<file path="config.mk">
export PLATFORM = asap7
export DESIGN_NAME = echo_detector_flat
export DESIGN_NICKNAME = d
export VERILOG_FILES = /design/src/rtl/echo_detector_if.sv /design/src/rtl/echo_detector.sv /design/src/flat_wrapper.sv
export SDC_FILE = /design/constraint.sdc
export NUM_CORES = 1
export LEC_CHECK = 0
export BUFFER_PORTS_ARGS = -buffer_cell BUFx2_ASAP7_75t_R
export CORE_MARGIN = 3
export CORE_UTILIZATION = 24
export CORNER = TC
export DETAILED_ROUTE_END_ITERATION = 10
export PLACE_DENSITY_LB_ADDON = 0.08
export SLEW_MARGIN = 20
export SYNTH_ARGS = -nofsm -noshare
export SYNTH_HDL_FRONTEND = slang
export SYNTH_SLANG_ARGS = --single-unit
</file>
<file path="constraint.sdc">
# times in ps, capacitances in fF
create_clock -name clk -period 485 [get_ports clk]
set_input_delay 72.75 -clock clk [delete_from_list [all_inputs] [get_ports clk]]
set_output_delay 72.75 -clock clk [all_outputs]
set_load 1 [all_outputs]
</file>
<file path="src/rtl/echo_detector_if.sv">
// Bus bundle for echo_detector: sample/control inputs from the FIR side, results back.
interface echo_detector_if #(
  parameter int unsigned N     = 16,
  parameter int unsigned CNT_W = 16
) ();
  logic             en;
  logic [N-1:0]     X;
  logic             start;
  logic [N-1:0]     threshold;
  logic [CNT_W-1:0] blank;
  logic [CNT_W-1:0] timeout;
  logic [CNT_W-1:0] tof;
  logic [N-1:0]     peak;
  logic             valid;
  logic             timed_out;
  logic             busy;

  modport master (
    output en, X, start, threshold, blank, timeout,
    input  tof, peak, valid, timed_out, busy
  );

  modport slave (
    input  en, X, start, threshold, blank, timeout,
    output tof, peak, valid, timed_out, busy
  );
endinterface

</file>
<file path="src/rtl/echo_detector.sv">
// Time-of-flight echo detector: blanks, then listens for |X| >= threshold within a window.
// Optional ECHO_DETECTOR_AVG_EN: 4-sample moving average of magnitudes feeds compare/peak.
module echo_detector #(
  parameter int unsigned N     = 16,
  parameter int unsigned CNT_W = 16
) (
  input  logic               clk,
  input  logic               rst,
  echo_detector_if.slave     bus
);

  localparam logic [N-1:0]     MAG_MAX  = {1'b0, {(N-1){1'b1}}};
  localparam logic [N-1:0]     NEG_MAX  = {1'b1, {(N-1){1'b0}}};
  localparam logic [CNT_W-1:0] CNT_MAX  = {CNT_W{1'b1}};

  typedef enum logic [1:0] {IDLE, BLANK, LISTEN} state_e;

  state_e           state_q, state_d;
  logic [CNT_W-1:0] cnt_q, cnt_d;
  logic [CNT_W-1:0] tof_q, tof_d;
  logic [N-1:0]     peak_q, peak_d;
  logic             valid_q, valid_d;
  logic             timed_out_q, timed_out_d;
  logic             busy_q, busy_d;

  logic [N-1:0]     raw_mag_c;
  logic [N-1:0]     mag_c;
  logic             tmo_last_c;
  logic             blank_last_c;

  // Saturating absolute value: the most negative code maps to the largest positive.
  always_comb begin
    raw_mag_c = bus.X;
    if (bus.X == NEG_MAX)  raw_mag_c = MAG_MAX;
    else if (bus.X[N-1])   raw_mag_c = N'(~bus.X + N'(1));
  end

`ifdef ECHO_DETECTOR_AVG_EN
  localparam int unsigned SW = N + 2;

  logic [2:0][N-1:0] hist_q, hist_d;
  logic [SW-1:0]     sum_c;

  // hist_q[0] is the most recent accepted magnitude; history spans BLANK too.
  always_comb begin
    sum_c  = SW'(raw_mag_c) + SW'(hist_q[0]) + SW'(hist_q[1]) + SW'(hist_q[2]);
    mag_c  = sum_c[SW-1:2];
    hist_d = hist_q;
    if (bus.start)                      hist_d = '0;
    else if (bus.en && state_q != IDLE) hist_d = {hist_q[1:0], raw_mag_c};
  end

  always_ff @(posedge clk) begin
    if (rst) hist_q <= '0;
    else     hist_q <= hist_d;
  end
`else
  assign mag_c = raw_mag_c;
`endif

  assign tmo_last_c   = (bus.timeout != '0) && (cnt_q == bus.timeout - CNT_W'(1));
  assign blank_last_c = (cnt_q == bus.blank - CNT_W'(1));

  // Next-state and result logic; start overrides any same-cycle sample.
  always_comb begin
    state_d     = state_q;
    cnt_d       = cnt_q;
    tof_d       = tof_q;
    peak_d      = peak_q;
    valid_d     = 1'b0;
    timed_out_d = 1'b0;

    if (bus.start) begin
      cnt_d   = '0;
      peak_d  = '0;
      state_d = (bus.blank == '0) ? LISTEN : BLANK;
    end else if (bus.en) begin
      unique case (state_q)
        BLANK: begin
          if (tmo_last_c) begin
            tof_d       = CNT_MAX;
            timed_out_d = 1'b1;
            state_d     = IDLE;
          end else if (blank_last_c) begin
            state_d = LISTEN;
          end
        end
        LISTEN: begin
          if (mag_c > peak_q) peak_d = mag_c;
          if (mag_c >= bus.threshold) begin
            tof_d   = cnt_q;
            valid_d = 1'b1;
            state_d = IDLE;
          end else if (tmo_last_c) begin
            tof_d       = CNT_MAX;
            timed_out_d = 1'b1;
            state_d     = IDLE;
          end
        end
        default: ;
      endcase
      if (state_q != IDLE && cnt_q != CNT_MAX) cnt_d = cnt_q + CNT_W'(1);
    end

    busy_d = (state_d != IDLE);
  end

  always_ff @(posedge clk) begin
    if (rst) begin
      state_q     <= IDLE;
      cnt_q       <= '0;
      tof_q       <= '0;
      peak_q      <= '0;
      valid_q     <= 1'b0;
      timed_out_q <= 1'b0;
      busy_q      <= 1'b0;
    end else begin
      state_q     <= state_d;
      cnt_q       <= cnt_d;
      tof_q       <= tof_d;
      peak_q      <= peak_d;
      valid_q     <= valid_d;
      timed_out_q <= timed_out_d;
      busy_q      <= busy_d;
    end
  end

  assign bus.tof       = tof_q;
  assign bus.peak      = peak_q;
  assign bus.valid     = valid_q;
  assign bus.timed_out = timed_out_q;
  assign bus.busy      = busy_q;

endmodule

</file>
<file path="src/flat_wrapper.sv">
// flat-port wrapper written by rule: the top's interface ports become plain ports
module echo_detector_flat 
#(
  parameter int unsigned N     = 16,
  parameter int unsigned CNT_W = 16
)
  (clk, rst, bus_en, bus_X, bus_start, bus_threshold, bus_blank, bus_timeout, bus_tof, bus_peak, bus_valid, bus_timed_out, bus_busy);
  echo_detector_if #(.N(N), .CNT_W(CNT_W)) bus_i ();
  input  logic clk;
  input  logic rst;
  input wire logic [$bits(bus_i.en)-1:0] bus_en;
  input wire logic [$bits(bus_i.X)-1:0] bus_X;
  input wire logic [$bits(bus_i.start)-1:0] bus_start;
  input wire logic [$bits(bus_i.threshold)-1:0] bus_threshold;
  input wire logic [$bits(bus_i.blank)-1:0] bus_blank;
  input wire logic [$bits(bus_i.timeout)-1:0] bus_timeout;
  output wire logic [$bits(bus_i.tof)-1:0] bus_tof;
  output wire logic [$bits(bus_i.peak)-1:0] bus_peak;
  output wire logic [$bits(bus_i.valid)-1:0] bus_valid;
  output wire logic [$bits(bus_i.timed_out)-1:0] bus_timed_out;
  output wire logic [$bits(bus_i.busy)-1:0] bus_busy;
  assign bus_i.en = bus_en;
  assign bus_i.X = bus_X;
  assign bus_i.start = bus_start;
  assign bus_i.threshold = bus_threshold;
  assign bus_i.blank = bus_blank;
  assign bus_i.timeout = bus_timeout;
  assign bus_tof = bus_i.tof;
  assign bus_peak = bus_i.peak;
  assign bus_valid = bus_i.valid;
  assign bus_timed_out = bus_i.timed_out;
  assign bus_busy = bus_i.busy;
  echo_detector #(.N(N), .CNT_W(CNT_W)) u_core (.clk(clk), .rst(rst), .bus(bus_i));
endmodule
</file>
==> flow_summary_export.csv, run 1 <==
group,metric,value,unit
status,outcome,"finished, final reports clean",
floorplan,die_x,23.2,um
clock_network,cts_buffer_depth,2,
clock_network,cts.sinks,52,
critical_path,slowest_stage,"OR5x2",
route,wl_per_cell,2.37,um
placement,numPlacedInstances,858,
logic_synthesis,yosys.area.top_type,"DFFHQNx1",
route,dr_wl_m4,196,um
sta,clock_skew,3.31,ps
finish,num_antenna_cells,0,
floorplan,num_rows,62,
route,vias,5675,
critical_path,worstPathMaxFanout,16,
clock_network,insertion_delay,60,ps
finish,final_cells,865,
global_route,track_usage,4.52,%
placement,port_buffers,101,
route,highest_layer,"M5",
critical_path,startpoint_type,"primary input",
power,p_leak,77.6,nW
clock_network,path_clk_slew,28,ps
sta,tns,0,ps
clock_network,cts_inserted_buffers,5,
logic_synthesis,synthCells,582,
critical_path,cp-startpoint,"bus_X[5]",
sta,drv_slew,0,
critical_path,critPathRequiredTime,529,ps
clock_network,cts.repair.resized,0,
worst_hold_path,min_path_type,"in2reg",
power,p_per_area,3440,nW/um^2
clock_network,tritoncts,"built",
clock_network,hold_buffers,0,
logic_synthesis,avgSynthCellArea,0.122,um^2
global_route,grt_overflow,0,
floorplan,die-area,537,um^2
critical_path,r2r_start,"u_core.bus.peak[4]",
route,drt_iter0_drc,106,
logic_synthesis,yosysSeqAreaShare,21.4,%
logic_synthesis,synth_flop_cell,"DFFHQNx1",
critical_path,critPathMaxStageDelay,76,ps
floorplan,die_height,23.2,um
logic_synthesis,synth_nets,650,
floorplan,initial_core_util,24.7,%
logic_synthesis,ys_seq_elements,52,
power,peakVddDrop,1.24,mV
logic_synthesis,yosysWarnings,1,
logic_synthesis,ys_types,45,
global_route,grt_max_degree,23,
placement,place_hpwl,1780,um
critical_path,arrival,509,ps
finish,drive_gt1_share,49.4,%
route,via_per_inst,6.56,
sta,final-setup-viol-count,0,
sta,fin_crit,465,ps
finish,area_growth,23.8,%
route,drc,0,
logic_synthesis,synth_async_sr_flop_share,0,%
sta,rsz0062_at_grt,"false",
floorplan,ios,103,
critical_path,path_cells,"BUFx2, OR5x2, BUFx3, NOR3x1, AO211x2, BUFx3, NOR2x1, OR3x1, OR5x1, OR4x1, AO21x1, AO21x1, BUFx6f, AOI221x1",
route,drt_pass1_iterations,4,
logic_synthesis,ys_top_cells_by_area,"DFFHQNx1 (21%), XNOR2x2 (8.2%), AOI221x1 (4.9%), INVx1 (4.7%), XOR2x2 (4.5%)",
clock_network,htree_levels,2,
route,wl,2050,um
logic_synthesis,syn-cell-area,70.7,um^2
sta,worst_slew_pin_slew,115,ps
route,postRouteAntennaNets,0,
floorplan,core_region_area,287,um^2
sta,slew_headroom,64.1,%
sta,fmax,2.15,GHz
placement,routabilityCongestion,0.537,
finish,layout.nets,809,
critical_path,worstSetupEndpointType,"flip-flop",
critical_path,worstSetupPathType,"in2reg",
global_route,grt_pass1_vias,5497,
sta,finalHoldViolations,0,
worst_hold_path,holdCritStartpoint,"bus_start",
job,maxCapViolCount,0,
logic_synthesis,synth_top_area_share,21.4,%
route,wl_m3,944,um
sta,finalCritPeriodShare,95.9,%
clock_network,cts_setup_buffers,0,
route,drt-m2-wl,831,um
global_route,grt_pass1_wl,3060,um
clock_network,root_buffer,"BUFx4",
-- per-stage QoR --
stage | hold WS (ps) | utilization (%) | power [mW] | setup slack, ps | area, um^2
finish | 43.0 | 30.6 | 0.301 | 20.0 | 87.6
global route | 40.3 | 30.6 | 0.313 | 9.77 | 87.6
CTS | 40.6 | 30.6 | 0.305 | 22.4 | 87.6
detailed placement | 60.8 | 30.3 | 0.238 | -46.5 | 86.8
global placement | 61.4 | 30.3 | 0.238 | -43.3 | 86.8
floorplan | 58.6 | - | 0.202 | -37.4 | 71.3
-- worst paths after layout --
path / to / slack (ps) / cells past startpoint
worst max-delay path: u_core.bus.tof[13] / 20 / 14
worst min-delay path: u_core.cnt_q[15] / 43 / 3
worst max register to register: u_core.bus.peak[1] / 77 / 10
worst min register to register: u_core.bus.tof[10] / 62 / 1
-- worst max-delay path, delay by kind of cell --
kind	cells	cell delay (ps)
AO/OA/AOI/OAI	4	101
AND/OR/NAND/NOR	6	222
buffers and inverters	4	104
-- synth_stat cells (5+ instances only) --
cell type and count:
AOI21x1 9, XOR2x2 20, OR3x1 26, OR4x1 14, OA22x2 7, AND4x1 8, OR2x2 19, OR5x1 15
OA21x2 19, DFFHQNx1 52, OA31x2 9, MAJx2 5, BUFx2 28, AOI221x1 17, NOR2x1 24, OA211x2 20
INVx1 76, AND2x2 25, AO21x1 20, NAND2x1 36, AND3x1 36, XNOR2x2 36, OAI21x1 12, AO32x1 5
-- registers in the layout, summed over array words and instances (netlist names) --
register / cells
u_core.bus.timed_out: 1
u_core.bus.tof: 16
u_core.bus.valid: 1
u_core.bus.peak: 15
u_core.cnt_q: 16
u_core.bus.busy: 1
u_core.state_q: 2
-- report_power, final --
part | internal [mW] | leakage (nW) | switching, mW | total (mW)
sequential | 0.128 | 11.4 | 0.00130 | 0.129
clock | 0.0295 | 0.972 | 0.0402 | 0.0697
combinational | 0.0571 | 65.2 | 0.0457 | 0.103
total | 0.214 | 77.6 | 0.0872 | 0.301
-- cells in the final DEF (no fill, tap or decap), types with 19 or more instances in the layout --
cell type	n
OA21x2	19
XNOR2x2	36
INVx1	76
AND2x2	25
BUFx2	102
BUFx3	78
AND3x1	36
OA211x2	20
NAND2x1	36
OR2x2	19
AO21x1	20
DFFHQNx1	52
XOR2x2	20
OR3x1	26
NOR2x1	24
-- final cells by class --
class / count / area, um^2
inverter: 76 / 3.32
fill: 1427 / 199
sequential: 52 / 15.2
clock buffer: 7 / 0.787
timing repair buffer: 188 / 15.5
multi-input combinational: 417 / 49.2
tie: 1 / 0.0437
tap: 124 / 3.62
-- layer usage --
layer  GRT usage [%]  vias to the layer above
M7                 0                        -
M3              8.96                      201
M6                 0                        0
M2              9.39                     3064
M4              2.28                       38
M1                 -                     2372
M5              1.33                        0
-- kinds of logic (layout without fill, tap and decap cells) --
logic type | count (synthesis) | count (layout) | synth area share (%)
AOI/OAI and AO/OA | 138 | 138 | 26.7
DFF | 52 | 52 | 21.4
xor gates and xnor gates | 56 | 56 | 12.7
buffers and inverters | 112 | 271 | 8.99
adders and majority gates | 5 | 5 | 0.928
other | 1 | 1 | 0.0618
and+or+nand+nor | 218 | 218 | 29.2
(Power assumes the default switching activity.)
==> inputs of run 2 (changes only) <==
CORE_UTILIZATION = 48   (was 24)
HOLD_SLACK_MARGIN = 3.0   (was default)
==> run 2 against run 1 <==
  * Sequential cell count unchanged
  * Clock skew rose by 1.2 ps
  * Via count fell by 0.90%
  * Count of clock-buffer cells in the layout down 1
  * Critical path depth unchanged
  * Highest routed layer unchanged
  * Combinational power decreased by 4%
  * Cell count decreased by 5.9%
  * Final area fell by 1.9%
  * Setup slack improved by 5.0 ps
  * Non-clock buffer count fell by 16
==> flow_summary_export.csv, run 2 (same netlist as run 1, synthesis figures left out) <==
group,metric,value,unit
status,outcome,"finished, final reports clean",
finish,final_common_cell,"BUFx2",
critical_path,arrival,504,ps
global_route,grt_pass1_wl,2610,um
sta,rsz0062_at_grt,"false",
sta,hold_ws,42.4,ps
floorplan,die-area,329,um^2
finish,multi_input_area,49.2,um^2
clock_network,path_clk_slew,31,ps
job,maxCapViolCount,0,
route,postRouteAntennaNets,0,
placement,port_buffers,101,
finish,register_area,15.2,um^2
power,combPwrFrac,31.2,%
critical_path,r2r_slack,87,ps
critical_path,path_cells,"BUFx2, OR5x2, BUFx3, NOR3x1, AO211x2, BUFx3, NOR2x1, OR3x1, OR5x1, OR4x1, AO21x1, AO21x1, BUFx6f, AOI221x1",
route,wl_per_cell,2.08,um
route,vias,5624,
critical_path,critPathRequiredTime,529,ps
power,peakVddDrop,2.02,mV
placement,place_hpwl,1450,um
clock_network,root_buffer,"BUFx4",
placement,routabilityCongestion,0.562,
sta,finalHoldViolations,0,
placement,post-place-ws,-40.1,ps
route,drt_pass1_iterations,4,
finish,drive_gt1_share,48.3,%
route,drc,0,
floorplan,die_x,18.1,um
finish,final_cells,814,
finish,nFillCells,806,
power,power_frac_clock,28.0,%
clock_network,tritoncts,"built",
finish,postLayoutCoreUtil,59.8,%
floorplan,num_rows,44,
finish,layout_common_cells,"BUFx2 (101), INVx1 (76), BUFx3 (59), DFFHQNx1 (52)",
finish,area_growth,21.5,%
placement,place_area,84.5,um^2
sta,drv_slew,0,
floorplan,initial_core_util,49.2,%
critical_path,reg2reg_to,"u_core.bus.tof[5]",
global_route,track_usage,6.07,%
clock_network,cts.repair.resized,0,
power,p_switching,90.9,uW
floorplan,die_height,18.1,um
critical_path,crit_family,"simple AND/OR/NAND/NOR gates",
power,internal_power,224,uW
critical_path,cp-startpoint,"bus_X[5]",
clock_network,cts_setup_buffers,0,
sta,fin_crit,460,ps
sta,slew_headroom,65.4,%
clock_network,insertion_delay,61,ps
sta,clock_skew,4.47,ps
critical_path,r2r_start,"u_core.cnt_q[1]",
global_route,grt_pass1_vias,5426,
finish,num_antenna_cells,0,
floorplan,core_region_area,144,um^2
power,switching_share,28.8,%
clock_network,cts_inserted_buffers,5,
sta,final-setup-viol-count,0,
clock_network,cts_buffer_depth,2,
route,via_per_inst,6.91,
power,seqPwrFrac,40.8,%
floorplan,ios,103,
worst_hold_path,min_path_type,"in2reg",
clock_network,htree_levels,2,
route,wl,1690,um
finish,layout.nets,793,
finish,final_area,85.9,um^2
global_route,grt_overflow,0,
critical_path,r2r_cells,10,
sta,finalCritPeriodShare,94.8,%
critical_path,worstSetupEndpointType,"flip-flop",
critical_path,critPathBufInv,4,
sta,worst_slew_pin_slew,111,ps
sta,tns,0,ps
global_route,grt_max_degree,26,
sta,fin_ws,25.0,ps
placement,numPlacedInstances,806,
sta,fmax,2.17,GHz
critical_path,crit_end,"u_core.bus.tof[4]",
clock_network,cts.sinks,52,
critical_path,worstSetupPathType,"in2reg",
power,p_leak,76.7,nW
critical_path,worstPathMaxFanout,16,
critical_path,startpoint_type,"primary input",
route,drt_iter0_drc,114,
power,p_total,315,uW
critical_path,slowest_stage,"OR5x2",
critical_path,path_depth,14,
clock_network,hold_buffers,0,
power,p_per_area,3670,nW/um^2
critical_path,critPathMaxStageDelay,76,ps
run 2: worst min-delay path by stage:
stage                           start           endpoint  depth (start not counted)
floorplan           u_core.bus.tof[4]  u_core.bus.tof[4]                          1
global placement    u_core.bus.tof[3]  u_core.bus.tof[3]                          1
detailed placement  u_core.bus.tof[4]  u_core.bus.tof[4]                          1
CTS                         bus_start   u_core.cnt_q[15]                          3
global route                bus_start   u_core.cnt_q[15]                          3
finish                      bus_start   u_core.cnt_q[15]                          3
run 2: power groups by stage:
stage,Clock [mW],Sequential [mW],Combinational (mW)
floorplan,0,0.134,0.0678
global placement,0,0.134,0.0973
detailed placement,0,0.134,0.0985
CTS,0.0894,0.129,0.0987
global route,0.0929,0.129,0.103
finish,0.0881,0.129,0.0984
run 2: cell type report:
cell class	count	area share (%)
sequential	52	17.6
tap	88	2.99
multi-input combinational	417	57.2
timing repair buffer	172	16.6
tie	1	0.0509
clock inverter	2	0.509
clock buffer	6	1.10
inverter	76	3.87
run 2: tightest hold or removal path, delay by kind of cell:
kind / cells / cell delay (ps)
buffers and inverters: 1 / 19
AO/OA/AOI/OAI: 1 / 7
AND/OR/NAND/NOR: 1 / 21
run 2: routing by layer:
layer / routed length (um) / global-route usage (%)
M7: 0 / 0
M6: 0 / 0
M5: 86 / 2.27
M4: 211 / 3.32
M3: 784 / 12.1
M2: 610 / 11.9
==> inputs of run 3 (changes only) <==
RECOVER_POWER = 100   (was default)
==> run 3 against run 2 <==
  * Global-route usage stayed put
  * Routed wire length stayed put
  * Sequential share of layout area hardly changed
  * Count of clock-buffer cells in the layout stayed put
  * Cell count stayed put
==> flow_summary_export.csv, run 3 (same netlist as run 1, synthesis figures left out) <==
group,metric,value,unit
status,outcome,"finished, final reports clean",
route,wl_per_cell,2.08,um
critical_path,worstSetupEndpointType,"flip-flop",
finish,nFillCells,809,
finish,layout_common_cells,"BUFx2 (104), INVx1 (76), BUFx3 (57), DFFHQNx1 (52)",
sta,final-setup-viol-count,0,
critical_path,crit_family,"simple AND/OR/NAND/NOR gates",
clock_network,tritoncts,"built",
clock_network,htree_levels,2,
power,p_per_area,3670,nW/um^2
route,vias,5619,
critical_path,worstSetupPathType,"in2reg",
worst_hold_path,min_path_type,"in2reg",
sta,finalCritPeriodShare,97.0,%
critical_path,slowest_stage,"OR5x2",
route,postRouteAntennaNets,0,
clock_network,insertion_delay,61,ps
sta,slew_headroom,65.4,%
placement,place_hpwl,1450,um
clock_network,path_clk_slew,31,ps
route,via_per_inst,6.90,
sta,drv_slew,0,
finish,drive_gt1_share,48.3,%
critical_path,arrival,520,ps
global_route,grt_max_degree,26,
global_route,grt_overflow,0,
route,drt_iter0_drc,127,
global_route,track_usage,6.07,%
route,drt_pass1_iterations,3,
critical_path,worstPathMaxFanout,16,
floorplan,die_height,18.1,um
clock_network,cts_inserted_buffers,5,
finish,final_common_cell,"BUFx2",
sta,fmax,2.13,GHz
floorplan,num_rows,44,
critical_path,critPathRequiredTime,534,ps
finish,area_growth,21.3,%
sta,clock_skew,4.45,ps
sta,worst_slew_pin_slew,111,ps
floorplan,die-area,329,um^2
critical_path,startpoint_type,"primary input",
power,p_leak,76.3,nW
route,drc,0,
power,p_total,315,uW
placement,routabilityCongestion,0.562,
finish,layout.nets,793,
floorplan,core_region_area,144,um^2
clock_network,cts.sinks,52,
route,wl_m3,789,um
floorplan,ios,103,
global_route,grt_pass1_vias,5426,
route,wl,1690,um
sta,finalHoldViolations,0,
global_route,grt_pass1_wl,2610,um
sta,tns,0,ps
route,drt-m2-wl,604,um
job,maxCapViolCount,0,
power,peakVddDrop,2.02,mV
critical_path,critPathMaxStageDelay,76,ps
route,dr_wl_m4,213,um
floorplan,initial_core_util,49.2,%
finish,num_antenna_cells,0,
critical_path,critPathBufInv,3,
critical_path,path_cells,"BUFx2, OR5x2, BUFx2, NOR3x1, AO211x2, XNOR2x2, OR3x1, OR5x1, OA221x2, OR2x2, BUFx3, NAND2x1, OA211x2",
clock_network,hold_buffers,0,
critical_path,r2r_slack,80,ps
sta,fin_crit,471,ps
sta,rsz0062_at_grt,"false",
critical_path,path_common_cell,"BUFx2",
clock_network,cts_buffer_depth,2,
clock_network,cts_setup_buffers,0,
placement,port_buffers,101,
clock_network,cts.repair.resized,0,
clock_network,root_buffer,"BUFx4",
floorplan,die_x,18.1,um
run 3: cell count changes in the layout (fill, tap and decap cells not counted):
cell,delta
BUFx2,+3
BUFx3,-2
BUFx6f,-1
run 3: area by class of cell:
cell class	count	area, um^2	area share (%)
Clock inverter	2	0.437	0.510
Tie cell	1	0.0437	0.0510
Clock buffer	6	0.948	1.10
Inverter	76	3.32	3.87
Multi-Input combinational cell	417	49.2	57.3
Tap cell	88	2.57	2.99
Timing Repair Buffer	172	14.2	16.5
Sequential cell	52	15.2	17.7
run 3: routing by layer:
layer / track usage, % / vias up / share of wire (%)
M6: 0 / 0 / 0
M1: - / 2341 / -
M2: 11.9 / 2973 / 36
M7: 0 / - / 0
M4: 3.32 / 48 / 13
M3: 12.1 / 257 / 47
M5: 2.27 / 0 / 5.1
run 3: worst reg2reg max path, delay by kind of cell (launching register included):
kind                   cells  stage delay (ps)
DFF                        1               74
AOI/OAI and AO/OA          5              165
buffers and inverters      1               33
and+or+nand+nor            4              127
run 3: path summary, 6_finish.rpt:
kind                                          from                 end  depth (start not counted)
worst min-delay path                     bus_start    u_core.cnt_q[15]                          3
worst max register to register  u_core.bus.peak[4]  u_core.bus.peak[1]                         10
worst min register to register   u_core.bus.tof[4]   u_core.bus.tof[4]                          1
worst max-delay path                      bus_X[5]  u_core.bus.peak[1]                         13
run 3: power by group:
part	internal (mW)	total [mW]	switching, mW	leakage (nW)
clock	0.0424	0.0881	0.0457	1.61
combinational	0.0544	0.0983	0.0439	63.3
sequential	0.127	0.129	0.00125	11.4
total	0.224	0.315	0.0908	76.3
run 3: per-stage QoR:
stage	hold WS [ps]	cell area (um^2)	cells	setup slack, ps	util (%)
after floorplan	58.6	71.3	582	-37.4	-
after global placement	61.4	84.5	806	-34.7	58.8
after detailed placement	61.0	84.5	806	-40.1	58.8
after CTS	40.4	85.9	814	27.3	59.8
after global routing	39.5	85.8	814	8.63	59.7
final	42.5	85.8	814	14.5	59.7
